[src/rtl/mic_spi_sampler_pkg.sv]
// mic_pkg: shared types and default geometry for the microphone ADC sampler.
//   mic_state_t      : sampler FSM states (QUIET, ARM, SHIFT, DONE)
//   MIC_DATA_W       : ADC sample width
//   MIC_FRAME_BITS   : sclk rising edges per chip-select-low frame
//   MIC_LEAD_ZEROS   : zero bits the ADC sends ahead of the sample MSB
//   MIC_QUIET_EDGES  : sclk rising edges with cs_n high between frames
package mic_pkg;

  typedef enum logic [1:0] {
    QUIET = 2'd0,
    ARM   = 2'd1,
    SHIFT = 2'd2,
    DONE  = 2'd3
  } mic_state_t;

  localparam int MIC_DATA_W      = 12;
  localparam int MIC_FRAME_BITS  = 16;
  localparam int MIC_LEAD_ZEROS  = 3;
  localparam int MIC_QUIET_EDGES = 4;

endpackage

[src/rtl/mic_spi_sampler_edge_detect.sv]
// edge_detect: registers a same-domain level and flags its transitions.
//   clk    : clock
//   srst   : synchronous active-high reset (clears the delayed copy)
//   sig_in : level to watch
//   rise   : combinational, high while sig_in=1 and the delayed copy is 0
//   fall   : combinational, high while sig_in=0 and the delayed copy is 1
//   sig_q  : sig_in delayed by one clk cycle
module edge_detect (
  input  logic clk,
  input  logic srst,
  input  logic sig_in,
  output logic rise,
  output logic fall,
  output logic sig_q
);

  logic sig_reg;

  always_ff @(posedge clk) begin
    if (srst) begin
      sig_reg <= 1'b0;
    end else begin
      sig_reg <= sig_in;
    end
  end

  assign rise  = sig_in & ~sig_reg;
  assign fall  = ~sig_in & sig_reg;
  assign sig_q = sig_reg;

endmodule

[src/rtl/mic_spi_sampler.sv]
// mic_spi_sampler: runs the SPI read cycle of a 12-bit microphone ADC off the
// divided serial clock and hands each sample downstream over valid/ready.
//   inClock      : system clock (sole clock domain)
//   reset        : synchronous active-high reset
//   sclkIn       : divided clock from the divider, treated as data
//   miso         : ADC serial data, MSB first
//   cs_n         : ADC chip select, active-low
//   sclk         : ADC serial clock, sclkIn delayed one inClock cycle
//   sample       : captured sample (two's complement when SIGNED_OUT=1)
//   sample_valid : sample available
//   sample_ready : consumer accepts sample
//   overrun      : sticky, a sample was overwritten before being accepted
module mic_spi_sampler
  import mic_pkg::*;
#(
  parameter int DATA_W      = MIC_DATA_W,
  parameter int FRAME_BITS  = MIC_FRAME_BITS,
  parameter int LEAD_ZEROS  = MIC_LEAD_ZEROS,
  parameter int QUIET_EDGES = MIC_QUIET_EDGES,
  parameter int SIGNED_OUT  = 1
) (
  input  logic              inClock,
  input  logic              reset,
  input  logic              sclkIn,
  input  logic              miso,
  output logic              cs_n,
  output logic              sclk,
  output logic [DATA_W-1:0] sample,
  output logic              sample_valid,
  input  logic              sample_ready,
  output logic              overrun
);

  localparam int BIT_CNT_W   = $clog2(FRAME_BITS + 1);
  localparam int QUIET_CNT_W = $clog2(QUIET_EDGES + 1);
  // The leading zeros fall off the top of the shifter; only the sample
  // window and the trailing bits below it are kept.
  localparam int SHIFT_W     = FRAME_BITS - LEAD_ZEROS;

  localparam logic [BIT_CNT_W-1:0]   BIT_LAST   = BIT_CNT_W'(FRAME_BITS - 1);
  localparam logic [BIT_CNT_W-1:0]   BIT_ONE    = BIT_CNT_W'(1);
  localparam logic [QUIET_CNT_W-1:0] QUIET_LAST = QUIET_CNT_W'(QUIET_EDGES - 1);
  localparam logic [QUIET_CNT_W-1:0] QUIET_ONE  = QUIET_CNT_W'(1);

  logic rise_c, fall_c, sclk_q;
  logic primed_reg, rise_reg, fall_reg;

  mic_state_t             state_reg, state_next;
  logic [QUIET_CNT_W-1:0] quiet_cnt_reg, quiet_cnt_next;
  logic [BIT_CNT_W-1:0]   bit_cnt_reg, bit_cnt_next;
  logic [SHIFT_W-1:0]     shift_reg, shift_next;
  logic                   cs_n_reg, cs_n_next;
  logic                   capture;

  logic [DATA_W-1:0] raw, sample_cap;
  logic [DATA_W-1:0] sample_reg;
  logic              valid_reg, overrun_reg;

  edge_detect u_sclk_edge (
    .clk    (inClock),
    .srst   (reset),
    .sig_in (sclkIn),
    .rise   (rise_c),
    .fall   (fall_c),
    .sig_q  (sclk_q)
  );

  // Edge strobes are registered once. The delayed copy is cleared by reset,
  // so the first cycle afterwards would report a false rise if sclkIn is
  // high; primed_reg masks that cycle.
  always_ff @(posedge inClock) begin
    if (reset) begin
      primed_reg <= 1'b0;
      rise_reg   <= 1'b0;
      fall_reg   <= 1'b0;
    end else begin
      primed_reg <= 1'b1;
      rise_reg   <= rise_c & primed_reg;
      fall_reg   <= fall_c & primed_reg;
    end
  end

  always_ff @(posedge inClock) begin
    if (reset) begin
      state_reg     <= QUIET;
      quiet_cnt_reg <= '0;
      bit_cnt_reg   <= '0;
      shift_reg     <= '0;
      cs_n_reg      <= 1'b1;
    end else begin
      state_reg     <= state_next;
      quiet_cnt_reg <= quiet_cnt_next;
      bit_cnt_reg   <= bit_cnt_next;
      shift_reg     <= shift_next;
      cs_n_reg      <= cs_n_next;
    end
  end

  always_comb begin
    state_next     = state_reg;
    quiet_cnt_next = quiet_cnt_reg;
    bit_cnt_next   = bit_cnt_reg;
    shift_next     = shift_reg;
    capture        = 1'b0;
    case (state_reg)
      QUIET: begin
        if (rise_reg) begin
          if (quiet_cnt_reg == QUIET_LAST) begin
            quiet_cnt_next = '0;
            state_next     = ARM;
          end else begin
            quiet_cnt_next = quiet_cnt_reg + QUIET_ONE;
          end
        end
      end
      ARM: begin
        // Dropping cs_n on a falling edge lets the ADC present its first
        // bit before the first rising edge of the frame.
        if (fall_reg) begin
          state_next = SHIFT;
        end
      end
      SHIFT: begin
        if (rise_reg) begin
          shift_next   = {shift_reg[SHIFT_W-2:0], miso};
          bit_cnt_next = bit_cnt_reg + BIT_ONE;
          if (bit_cnt_reg == BIT_LAST) begin
            state_next = DONE;
          end
        end
      end
      DONE: begin
        capture      = 1'b1;
        bit_cnt_next = '0;
        state_next   = QUIET;
      end
      default: begin
        state_next = QUIET;
      end
    endcase
    // cs_n follows the state being entered so it is a clean register output.
    cs_n_next = (state_next != SHIFT);
  end

  assign raw = shift_reg[SHIFT_W-1 -: DATA_W];

  // Offset-binary to two's complement is an MSB inversion.
  for (genvar gi = 0; gi < DATA_W; gi++) begin : g_fmt
    if (SIGNED_OUT != 0 && gi == DATA_W - 1) begin : g_inv
      assign sample_cap[gi] = ~raw[gi];
    end else begin : g_pass
      assign sample_cap[gi] = raw[gi];
    end
  end

  always_ff @(posedge inClock) begin
    if (reset) begin
      sample_reg  <= '0;
      valid_reg   <= 1'b0;
      overrun_reg <= 1'b0;
    end else if (capture) begin
      sample_reg <= sample_cap;
      valid_reg  <= 1'b1;
      // A capture coinciding with a transfer replaces an accepted sample.
      if (valid_reg && !sample_ready) begin
        overrun_reg <= 1'b1;
      end
    end else if (valid_reg && sample_ready) begin
      valid_reg <= 1'b0;
    end
  end

  assign cs_n         = cs_n_reg;
  assign sclk         = sclk_q;
  assign sample       = sample_reg;
  assign sample_valid = valid_reg;
  assign overrun      = overrun_reg;

endmodule

[config.mk]
export PLATFORM = asap7
export DESIGN_NAME = mic_spi_sampler
export DESIGN_NICKNAME = d
export VERILOG_FILES = /design/src/rtl/mic_spi_sampler_pkg.sv /design/src/rtl/mic_spi_sampler_edge_detect.sv /design/src/rtl/mic_spi_sampler.sv
export SDC_FILE = /design/constraint.sdc
export NUM_CORES = 1
export LEC_CHECK = 0
export BUFFER_PORTS_ARGS = -buffer_cell BUFx2_ASAP7_75t_R
export CAP_MARGIN = 10
export CORE_ASPECT_RATIO = 1.75
export CORE_MARGIN = 0.75
export CORE_UTILIZATION = 46
export CORNER = WC
export DETAILED_ROUTE_END_ITERATION = 12
export GPL_ROUTABILITY_DRIVEN = 0
export PLACE_DENSITY = 0.64
export SLEW_MARGIN = 20
export SYNTH_ARGS = -nofsm -noshare
export SYNTH_HDL_FRONTEND = slang
export SYNTH_SLANG_ARGS = --single-unit
[constraint.sdc]
# times in ps, capacitances in fF
create_clock -name inClock -period 420 [get_ports inClock]
set_input_delay 63 -clock inClock [delete_from_list [all_inputs] [get_ports inClock]]
set_output_delay 63 -clock inClock [all_outputs]
set_load 1 [all_outputs]
## Yosys cells after proc, flatten, opt, wreduce, memory -nomap -nowiden

Index checks and enable logic that the tools add are counted.
Widths: inputs -> output; s select.

| storage, ports and cells | value |
|---|---|
| memory bits (read-only) | 0 |
| output and inout port bits | 16 |
| bits in latches | 0 |
| memories kept | 0 |
| bits in writable memories | 0 |
| bits of input ports | 5 |
| flip-flop bits (word level) | 42 |

| operators by class | value |
|---|---|
| bitwise logic cells | 7 |
| multiply operators | 0 |
| multiplexer cells | 13 |
| magnitude comparators | 0 |
| shift-type cells | 0 |
| reductions and logical operators | 10 |
| equal/unequal tests | 7 |
| $add $sub $neg | 2 |
| divide/modulo/power cells | 0 |

Operators with widths:

| operator | count |
|---|---|
| $mux 2 | 5 |
| $pmux 5 s2 | 1 |
| $pmux 2 s4 | 1 |
| $reduce_and 2->1 | 4 |
| $add 5x1->5 const B | 1 |
| $eq 5x4->1 const B | 1 |
| $mux 5 | 1 |
| $and 1x1->1 | 4 |
| $eq 2x2->1 const B | 2 |
| $mux 1 | 4 |
| $ne 2x2->1 const B | 2 |
| $reduce_bool 2->1 | 2 |
| $add 3x1->3 const B | 1 |
| $eq 3x2->1 const B | 1 |
| $mux 3 | 1 |
| $not 1->1 | 3 |
| $eq 2x1->1 const B | 1 |
| $logic_and 1x1->1 | 2 |
| $logic_not 2->1 | 1 |
| $logic_not 1->1 | 1 |

## Longest topological paths before layout

Gate-level depths: netlist of the first run.

| depth | value |
|---|---|
| depth after elaboration | 5 |
| depth in mapped cells | 8 |
| depth with buffers taken out | 4 |

## By module

A second synthesis of the first run with hierarchy kept.

| second synthesis, totals | value |
|---|---|
| cell total of the unflattened synthesis | 212 |
| area total of the unflattened synthesis | 27.935 um2 |

By module, submodules not included:

| module | sequential area each (um2) | area each (um2) | cells each | times used |
|---|---|---|---|---|
| mic_spi_sampler | 11.956 | 27.163 | 206 | 1 |
| edge_detect | 0.292 | 0.773 | 6 | 1 |

## Least setup slack after synthesis of the first run

No wires, ideal clock.

| timing path | value |
|---|---|
| path type | flip-flop to flip-flop |
| from | register state_reg[1] |
| to | register shift_reg[0] |
| path slack | 80.0 ps |
| period minus slack after synthesis | 340.0 ps |
| data arrival time | 312.5 ps |
| cell stages (with the launch flop) | 8 |
| buffers on the path | 4 |
| cells stage by stage | DFFHQNx1 > BUFx3 > OR3x1 > BUFx6f > BUFx12f > NAND2x1 > OA211x2 > BUFx2 |

| on the way | value |
|---|---|
| cells in the longest elaborated chain, start to end | 2 |

RTL lines:

| what | RTL line | RTL |
|---|---|---|
| start: declaration | mic_spi_sampler.sv:48 | `mic_state_t state_reg, state_next;` |
| start signal: assignment | mic_spi_sampler.sv:91 | `state_reg <= state_next;` |
| $eq 2x2->1 | mic_spi_sampler.sv:105 | `case (state_reg)` |
| $reduce_and 2->1 (no line) | - |  |
| end signal: assignment | mic_spi_sampler.sv:94 | `shift_reg <= shift_next;` |
| end: declaration | mic_spi_sampler.sv:51 | `logic [SHIFT_W-1:0] shift_reg, shift_next;` |

No other way between the ends.
A chain may end at the register's enable or synchronous reset.

## Worst setup path in the final report of the first run

| timing path | value |
|---|---|
| from | register state_reg[0] |
| to | register bit_cnt_reg[0] |

| on the way | value |
|---|---|
| cells in the longest elaborated chain, start to end | 3 |
| elaborated cells between the ends (all ways) | 6 |

RTL lines:

| what | RTL line | RTL |
|---|---|---|
| $eq 2x2->1 | mic_spi_sampler.sv:105 |  |
| $ne 2x2->1 (no line) or $reduce_bool 2->1 (tied branches) | - |  |
| $reduce_and 2->1 (no line) | - |  |
| end signal: assignment | mic_spi_sampler.sv:93 | `bit_cnt_reg <= bit_cnt_next;` |
| end: declaration | mic_spi_sampler.sv:50 | `logic [BIT_CNT_W-1:0] bit_cnt_reg, bit_cnt_next;` |

Parallel ways exist; a longest one is shown, timed or not.

==> results of run 1 <==
-- cells by family (layout without fill, tap and decap cells) --
kind of cell	Yosys count	count (layout)
buffers and inverters	71	66
XOR/XNOR	1	1
AND/OR/NAND/NOR	54	54
flip-flops	42	42
AO/OA/AOI/OAI	42	42
-- where the power goes --
group          total [mW]  switching, mW  internal [mW]
combinational     0.00425        0.00236        0.00164
clock              0.0534         0.0282         0.0252
sequential         0.0940       0.000690         0.0932
total               0.152         0.0313          0.120
-- per-stage QoR --
stage	cell area [um^2]	hold slack, ps	utilization
floorplan	27.1	54.3	-
global placement	27.7	89.3	0.481
detailed placement	27.7	93.1	0.481
CTS	28.6	5.43	0.495
global route	28.6	1.58	0.495
finish	28.6	8.99	0.495
-- metal layers --
| layer | track usage | vias to the layer above | wire length, um |
|---|---|---|---|
| M1 | - | 644 | - |
| M2 | 0.104 | 773 | 124 |
| M3 | 0.125 | 56 | 188 |
| M4 | 0.0184 | 16 | 21 |
| M5 | 0.0295 | 0 | 15 |
| M6 | 0 | 0 | 0 |
| M7 | 0 | - | 0 |
-- critical path: stages, from the launching register on --
cell	delay [ps]
DFFHQNx1	131
INVx4	27
OR3x1	112
NAND2x1	37
OA211x2	46
-- layout make-up --
class / count / area, um^2
Clock buffer: 7 / 0.773
Fill cell: 318 / 29.1
Inverter: 33 / 1.49
Multi-Input combinational cell: 97 / 10.0
Sequential cell: 42 / 12.2
Tap cell: 74 / 2.16
Timing Repair Buffer: 26 / 1.92
-- worst paths after layout --
kind | start | endpoint | cells after the start
max | state_reg[0] | bit_cnt_reg[0] | 4
max reg2reg | state_reg[0] | bit_cnt_reg[0] | 4
min | sclkIn | rise_reg | 2
min reg2reg | primed_reg | fall_reg | 2
-- synth_stat cells --
cell / instances
AND2x2: 4
XOR2x2: 1
OA211x2: 27
OR3x2: 1
BUFx4f: 1
AOI21x1: 2
BUFx3: 7
NAND2x1: 29
AND4x2: 1
AO21x1: 4
INVx1: 32
BUFx12f: 1
OR4x2: 1
AND3x1: 2
AO32x1: 1
NOR3x1: 1
INVx4: 1
NOR2x1: 2
AND3x4: 1
OR2x2: 2
OAI21x1: 4
OR5x1: 1
OR4x1: 3
BUFx6f: 3
BUFx2: 26
OR3x1: 5
DFFHQNx1: 42
AOI22x1: 1
AND4x1: 1
OA21x2: 3
==> results.py, run 1 <==
metrics = {
    "cts": {
        "numCtsBuffers": 5,
        "cts.htree.levels": 2,
        "cts_sinks": 42,
        "cts_tree": "built",
        "path_clk_slew_ps": 55,
        "cts_root_buf": "BUFx2",
        "clk_latency_ps": 80,
        "ctsLongestPathBuffers": 2,
        "cts.repair.resized": 0,
        "hold_buffers": 1,
        "cts_post_setup_buffers_inserted": 0,
    },
    "synth": {
        "syn_inst": 210,
        "synth_xor_xnor_area_share": 0.00593,
        "synth_top_area_cell": "DFFHQNx1",
        "synthAdderAreaFrac": 0,
        "syn_avg_cell_area_um2": 0.129,
        "syn_area_um2": 27.1,
        "synth_compound_area_frac": 0.176,
        "synth_top_cell_area_share": 0.453,
        "ys_seq_area_frac": 0.453,
        "synth-simple-area-share": 0.188,
        "ys_seq_elements": 42,
        "synth_nets": 215,
        "synthTopCellsByArea": "DFFHQNx1 (45%), OA211x2 (12%), NAND2x1 (9.4%), BUFx2 (7.0%), INVx1 (5.2%)",
        "ys_types": 30,
        "yosysWarnings": 1,
        "synth_comb_area_leader": "simple AND/OR/NAND/NOR gates",
    },
    "sta": {
        "setup_viol": 0,
        "min_period_ps": 375,
        "setup_tns_ps": 0,
        "hold_violations": 0,
        "worst_clock_skew_ps": 7.80,
        "fmax_mhz": 2660,
        "worst_slack_ps": 44.6,
        "worst_slew_pin_slew_ps": 204,
        "maxSlewHeadroom": 0.364,
        "period_share": 0.894,
        "rsz0062_at_grt": "false",
        "final-max-slew-violation-count": 0,
    },
    "place": {
        "post-dp-hpwl_um": 256,
        "dp_cells": 271,
        "pre_cts_ws_ps": 54.8,
        "port_buffers": 20,
    },
    "floorplan": {
        "die_area_um2": 85.0,
        "pin_count": 21,
        "die_w_um": 7.30,
        "die-height_um": 11.6,
        "core_area_um2": 57.7,
        "initial_core_util": 0.469,
        "rows": 37,
    },
    "critical_path": {
        "crit_type": "reg2reg",
        "arrival_ps": 434,
        "cp_max_fo": 16,
        "worstPathRequired_ps": 479,
        "critPathCaptureType": "flop",
        "start_kind": "flop",
        "reg2reg_slack_ps": 45,
    },
    "finish": {
        "final_common_cell": "DFFHQNx1",
        "syn_to_final_growth_pct": 5.66,
        "fin_cells": 279,
        "num_antenna_cells": 0,
        "nets": 210,
        "largest_reg_flops": 13,
        "mostFrequentLayoutCells": "DFFHQNx1 (42), INVx1 (32), NAND2x1 (29), BUFx2 (29), OA211x2 (27)",
        "drive_above_1_share": 0.366,
    },
    "drt": {
        "drt_wl_total_um": 350,
        "drc_errors": 0,
        "dr.pass1.iters": 2,
        "drt-initial-drc-count": 67,
        "via_count": 1489,
        "via_per_inst": 5.34,
        "ant_nets": 0,
        "wl_per_cell_um": 1.25,
    },
    "job": {
        "max-cap-violations": 0,
    },
    "min_path": {
        "hp-class": "in2reg",
    },
    "pwr": {
        "cellPowerDensity_nw_per_um2": 5300,
        "total_leakage_power_nw": 369,
        "p_total_mw": 0.152,
        "peakVddDrop_uv": 2470,
    },
    "global_routing": {
        "grt_pass1_wl_um": 606,
        "grt_pass1_vias": 1469,
        "overflow": 0,
        "grt_max_degree": 35,
        "grt_usage": 0.0570,
    },
    "status": {
        "status": "finished clean",
    },
}
No activity file was read; power rests on OpenSTA's default activity.
==> run 2, diff against run 1 <==
==> constraint.sdc (replaced) <==
# times in ps, capacitances in fF
create_clock -name inClock -period 470 [get_ports inClock]
set_input_delay 70.5 -clock inClock [delete_from_list [all_inputs] [get_ports inClock]]
set_output_delay 70.5 -clock inClock [all_outputs]
set_load 1 [all_outputs]
==> results.py, run 2 (synthesized netlist as in run 1, its figures left out) <==
metrics = {
    "cts": {
        "cts_post_setup_buffers_inserted": 0,
        "path_clk_slew_ps": 57,
        "cts.htree.levels": 2,
        "ctsLongestPathBuffers": 2,
        "cts.repair.resized": 0,
        "clk_latency_ps": 79,
        "cts_root_buf": "BUFx2",
        "hold_buffers": 0,
        "numCtsBuffers": 5,
        "cts_sinks": 42,
        "cts_tree": "built",
    },
    "floorplan": {
        "die_area_um2": 85.0,
        "die-height_um": 11.6,
        "core_area_um2": 57.7,
        "rows": 37,
        "initial_core_util": 0.469,
        "pin_count": 21,
        "die_w_um": 7.30,
    },
    "critical_path": {
        "worstPathRequired_ps": 530,
        "cp_max_fo": 7,
        "arrival_ps": 434,
        "crit_type": "reg2reg",
        "start_kind": "flop",
        "critPathCaptureType": "flop",
    },
    "drt": {
        "drt_wl_total_um": 342,
        "wl_per_cell_um": 1.23,
        "via_count": 1514,
        "ant_nets": 0,
        "drc_errors": 0,
        "dr.pass1.iters": 4,
        "via_per_inst": 5.45,
        "drt-initial-drc-count": 42,
    },
    "sta": {
        "min_period_ps": 374,
        "maxSlewHeadroom": 0.314,
        "period_share": 0.795,
        "worst_slew_pin_slew_ps": 220,
        "rsz0062_at_grt": "false",
        "worst_slack_ps": 96.2,
        "setup_tns_ps": 0,
        "setup_viol": 0,
        "worst_clock_skew_ps": 8.75,
        "fmax_mhz": 2680,
        "hold_violations": 0,
        "final-max-slew-violation-count": 0,
    },
    "min_path": {
        "hp-class": "in2reg",
    },
    "finish": {
        "drive_above_1_share": 0.363,
        "syn_to_final_growth_pct": 5.07,
        "multiInputGateArea_um2": 10.0,
        "final_common_cell": "DFFHQNx1",
        "num_antenna_cells": 0,
        "n_fill_cell": 293,
        "register_area_um2": 12.2,
        "nets": 208,
        "largest_reg_flops": 13,
        "mostFrequentLayoutCells": "DFFHQNx1 (42), INVx1 (32), NAND2x1 (29), BUFx2 (28), OA211x2 (27)",
    },
    "pwr": {
        "total_leakage_power_nw": 366,
        "peakVddDrop_uv": 3070,
        "cellPowerDensity_nw_per_um2": 4670,
    },
    "job": {
        "max-cap-violations": 0,
    },
    "place": {
        "port_buffers": 20,
        "post-dp-hpwl_um": 251,
        "pre_cts_ws_ps": 103,
    },
    "global_routing": {
        "grt_usage": 0.0562,
        "grt_max_degree": 30,
        "grt_pass1_wl_um": 609,
        "overflow": 0,
        "grt_pass1_vias": 1417,
    },
    "status": {
        "status": "finished clean",
    },
}
-- run 2: cell count changes in the layout (fill, tap and decap cells not counted), sizes merged --
| cell | change |
|---|---|
| BUF | -1 |
-- run 2: layout make-up --
class | count | share of cell area
Multi-Input combinational cell | 97 | 0.352
Sequential cell | 42 | 0.431
Clock buffer | 8 | 0.0267
Tap cell | 74 | 0.0759
Timing Repair Buffer | 24 | 0.0626
Inverter | 33 | 0.0523
-- run 2: path summary, 6_finish.rpt --
check	slack (ps)	cells past startpoint	from	endpoint
max	96	4	bit_cnt_reg[0]	state_reg[0]
max reg2reg	96	4	bit_cnt_reg[0]	state_reg[0]
min	9	2	reset	bit_cnt_reg[4]
min reg2reg	93	2	primed_reg	fall_reg
-- run 2: critical path, cell delays in order (launching register included) --
cell and delay [ps]:
DFFHQNx1 123, OR4x1 74, OR5x1 88, AOI22x1 33, OA21x2 38
-- run 2: where the power goes --
part,internal [mW],switching (mW)
Combinational,0.00138,0.00207
Clock,0.0201,0.0249
Sequential,0.0833,0.000603
-- run 2: metrics by stage --
stage,cell area (um^2),power (mW),hold WS [ps],utilization,cells
global route,28.4,0.136,0.232,0.493,278
finish,28.4,0.133,8.53,0.493,278
floorplan,27.1,0.0903,61.8,-,210
detailed placement,27.7,0.0913,93.3,0.479,270
global placement,27.7,0.0913,89.7,0.479,270
CTS,28.4,0.133,5.18,0.493,278
-- run 2: layer usage --
| layer | GRT usage | up-vias | routed length [um] |
|---|---|---|---|
| M4 | 0.0184 | 20 | 17 |
| M1 | - | 641 | - |
| M6 | 0 | 0 | 0 |
| M5 | 0.0270 | 0 | 15 |
| M2 | 0.119 | 797 | 130 |
| M7 | 0 | - | 0 |
| M3 | 0.112 | 56 | 178 |
==> run 3, diff against run 2 <==
--- a/config.mk
+++ b/config.mk
@@ -5,6 +5,7 @@
 export SDC_FILE = /design/constraint.sdc
 export NUM_CORES = 1
 export LEC_CHECK = 0
+export ABC_AREA = 1
 export BUFFER_PORTS_ARGS = -buffer_cell BUFx2_ASAP7_75t_R
 export CAP_MARGIN = 10
 export CORE_ASPECT_RATIO = 1.75
@@ -13,7 +14,7 @@
 export CORNER = WC
 export DETAILED_ROUTE_END_ITERATION = 12
 export GPL_ROUTABILITY_DRIVEN = 0
-export PLACE_DENSITY = 0.64
+export PLACE_DENSITY = 0.65
 export SLEW_MARGIN = 20
 export SYNTH_ARGS = -nofsm -noshare
 export SYNTH_HDL_FRONTEND = slang
==> constraint.sdc (replaced) <==
# times in ps, capacitances in fF
create_clock -name inClock -period 380 [get_ports inClock]
set_input_delay 57 -clock inClock [delete_from_list [all_inputs] [get_ports inClock]]
set_output_delay 57 -clock inClock [all_outputs]
set_load 1 [all_outputs]
==> results.py, run 3 <==
metrics = {
    "global_routing": {
        "grt_pass1_vias": 1521,
        "grt_max_degree": 17,
        "grt_usage": 0.0611,
        "overflow": 0,
        "grt_pass1_wl_um": 629,
    },
    "critical_path": {
        "crit_chain": "NOR2x2, NAND2x2, BUFx3, NAND2x1, OA211x2",
        "rr_startpoint": "state_reg[1]",
        "arrival_ps": 424,
        "start_kind": "flop",
        "worstPathRequired_ps": 455,
        "cp_max_fo": 16,
        "critPathCaptureType": "flop",
        "cp_num_buf_inv": 1,
        "crit_type": "reg2reg",
        "ff2ff_path_depth": 5,
        "slowest_stage": "DFFHQNx1",
        "rr_endpoint": "bit_cnt_reg[0]",
        "path_delay_family": "flip-flops",
        "reg2reg_slack_ps": 31,
        "slowest_delay_ps": 139,
    },
    "drt": {
        "via_per_inst": 5.30,
        "wl_m2_um": 123,
        "drc_errors": 0,
        "wl_per_cell_um": 1.31,
        "wl_m3_um": 204,
        "m4_length_um": 18,
        "ant_nets": 0,
        "drt_wl_total_um": 359,
        "via_count": 1458,
        "drt-initial-drc-count": 28,
        "dr.pass1.iters": 3,
    },
    "sta": {
        "final-max-slew-violation-count": 0,
        "fin_hold_ws_ps": 7.29,
        "worst_clock_skew_ps": 10.0,
        "period_share": 0.919,
        "setup_viol": 0,
        "rsz0062_at_grt": "false",
        "setup_tns_ps": 0,
        "fmax_mhz": 2860,
        "maxSlewHeadroom": 0.575,
        "hold_violations": 0,
        "min_period_ps": 349,
        "worst_slew_pin_slew_ps": 136,
    },
    "cts": {
        "path_clk_slew_ps": 56,
        "ctsLongestPathBuffers": 2,
        "cts_post_setup_buffers_inserted": 0,
        "cts_tree": "built",
        "cts.repair.resized": 0,
        "hold_buffers": 0,
        "clk_latency_ps": 80,
        "cts_sinks": 42,
        "numCtsBuffers": 5,
        "cts.htree.levels": 2,
        "cts_root_buf": "BUFx2",
    },
    "finish": {
        "nets": 210,
        "largest_reg_flops": 13,
        "syn_to_final_growth_pct": 14.8,
        "final_common_cell": "DFFHQNx1",
        "mostFrequentLayoutCells": "DFFHQNx1 (42), BUFx2 (31), AO21x1 (29), INVx1 (27), AOI21x1 (27)",
        "fin_cells": 275,
        "n_fill_cell": 280,
        "num_antenna_cells": 0,
        "drive_above_1_share": 0.259,
    },
    "floorplan": {
        "die_area_um2": 78.6,
        "die_w_um": 7.03,
        "pin_count": 21,
        "die-height_um": 11.2,
        "rows": 35,
        "core_area_um2": 52.1,
        "initial_core_util": 0.473,
    },
    "min_path": {
        "hp-start": "sclkIn",
        "hp-class": "in2reg",
        "holdPathEnd": "u_sclk_edge.sig_q",
        "min_delay_path_depth": 3,
    },
    "place": {
        "port_buffers": 20,
        "post-dp-hpwl_um": 285,
        "dp_cells": 268,
    },
    "synth": {
        "async_reset_ff_frac": 0,
        "ys.flop_type": "DFFHQNx1",
        "yosysMostFrequentCell": "DFFHQNx1",
        "synth_nets": 187,
        "syn_inst": 182,
        "ys_seq_area_frac": 0.497,
        "ys_seq_elements": 42,
        "yosysWarnings": 1,
        "ys_types": 20,
        "syn_area_um2": 24.6,
        "synth_top_cell_area_share": 0.497,
        "synthTopCellsByCount": "DFFHQNx1 (42), AO21x1 (29), AOI21x1 (27), INVx1 (27)",
        "syn_avg_cell_area_um2": 0.135,
        "synth_top_area_cell": "DFFHQNx1",
        "synthTopCellsByArea": "DFFHQNx1 (50%), AOI21x1 (13%), AO21x1 (10%), INVx1 (4.8%), OA21x2 (2.9%)",
    },
    "job": {
        "max-cap-violations": 0,
    },
    "pwr": {
        "peakVddDrop_uv": 2340,
        "cellPowerDensity_nw_per_um2": 5510,
        "total_leakage_power_nw": 352,
    },
    "status": {
        "status": "finished clean",
    },
}
==> run 3: cell count changes after synthesis, sizes merged, moves of 8 or more <==
cell | previous run | this run
AOI21 | 2 | 27
NAND2 | 29 | 10
OA211 | 27 | 2
AO21 | 4 | 29
BUF | 38 | 11
NOR2 | 2 | 10
==> run 3: metal layers <==
layer  vias to the layer above  share of wire  global-route usage
M4                          12          0.050              0.0208
M6                           0              0                   0
M3                          46           0.57               0.143
M1                         630              -                   -
M2                         770           0.34               0.104
M5                           0          0.036              0.0272
M7                           -              0                   0
==> run 3: cell type report <==
class / instances / area, um^2 / share of cell area
inverters: 29 / 1.30 / 0.0459
clock inverters: 1 / 0.0729 / 0.00258
multi-input cells: 100 / 10.2 / 0.359
repair buffers: 27 / 1.98 / 0.0701
clock buffers: 6 / 0.481 / 0.0170
flip-flops and latches: 42 / 12.2 / 0.433
well taps: 70 / 2.04 / 0.0722
==> run 3: worst min-delay path: cells and delay by family <==
family        cells  cell delay, ps
buf+inv           2              40
simple gates      1              17
==> run 3: cells by family after synthesis <==
kind of cell,count (synthesis),synth area share
buf+inv,40,0.0905
compound gates,67,0.279
simple gates,33,0.134
flops,42,0.497
==> run 3: per-stage QoR <==
stage	total power, mW	setup slack, ps	util	instance area (um^2)
after floorplan	0.113	45.5	-	24.6
after global placement	0.113	46.9	0.533	27.7
after detailed placement	0.114	38.5	0.533	27.7
after CTS	0.156	29.3	0.543	28.3
after global routing	0.160	19.0	0.543	28.3
final	0.156	30.6	0.543	28.3
==> run 3: power by group <==
group	internal [mW]	leakage, nW	switching [mW]	total, mW
logic	0.00243	237	0.00342	0.00608
clock network	0.0152	7.66	0.0314	0.0466
registers	0.103	107	0.000327	0.103
total	0.120	352	0.0351	0.156
==> run 3: how the worst max path moves through the flow <==
stage / endpoint / startpoint / cells past startpoint
6_report: bit_cnt_reg[0] / state_reg[1] / 5
5_1_grt: bit_cnt_reg[0] / state_reg[1] / 5
4_1_cts: bit_cnt_reg[0] / state_reg[1] / 5
3_5_place_dp: bit_cnt_reg[0] / state_reg[1] / 5
3_3_place_gp: bit_cnt_reg[0] / state_reg[1] / 5
2_1_floorplan: bit_cnt_reg[0] / state_reg[0] / 5
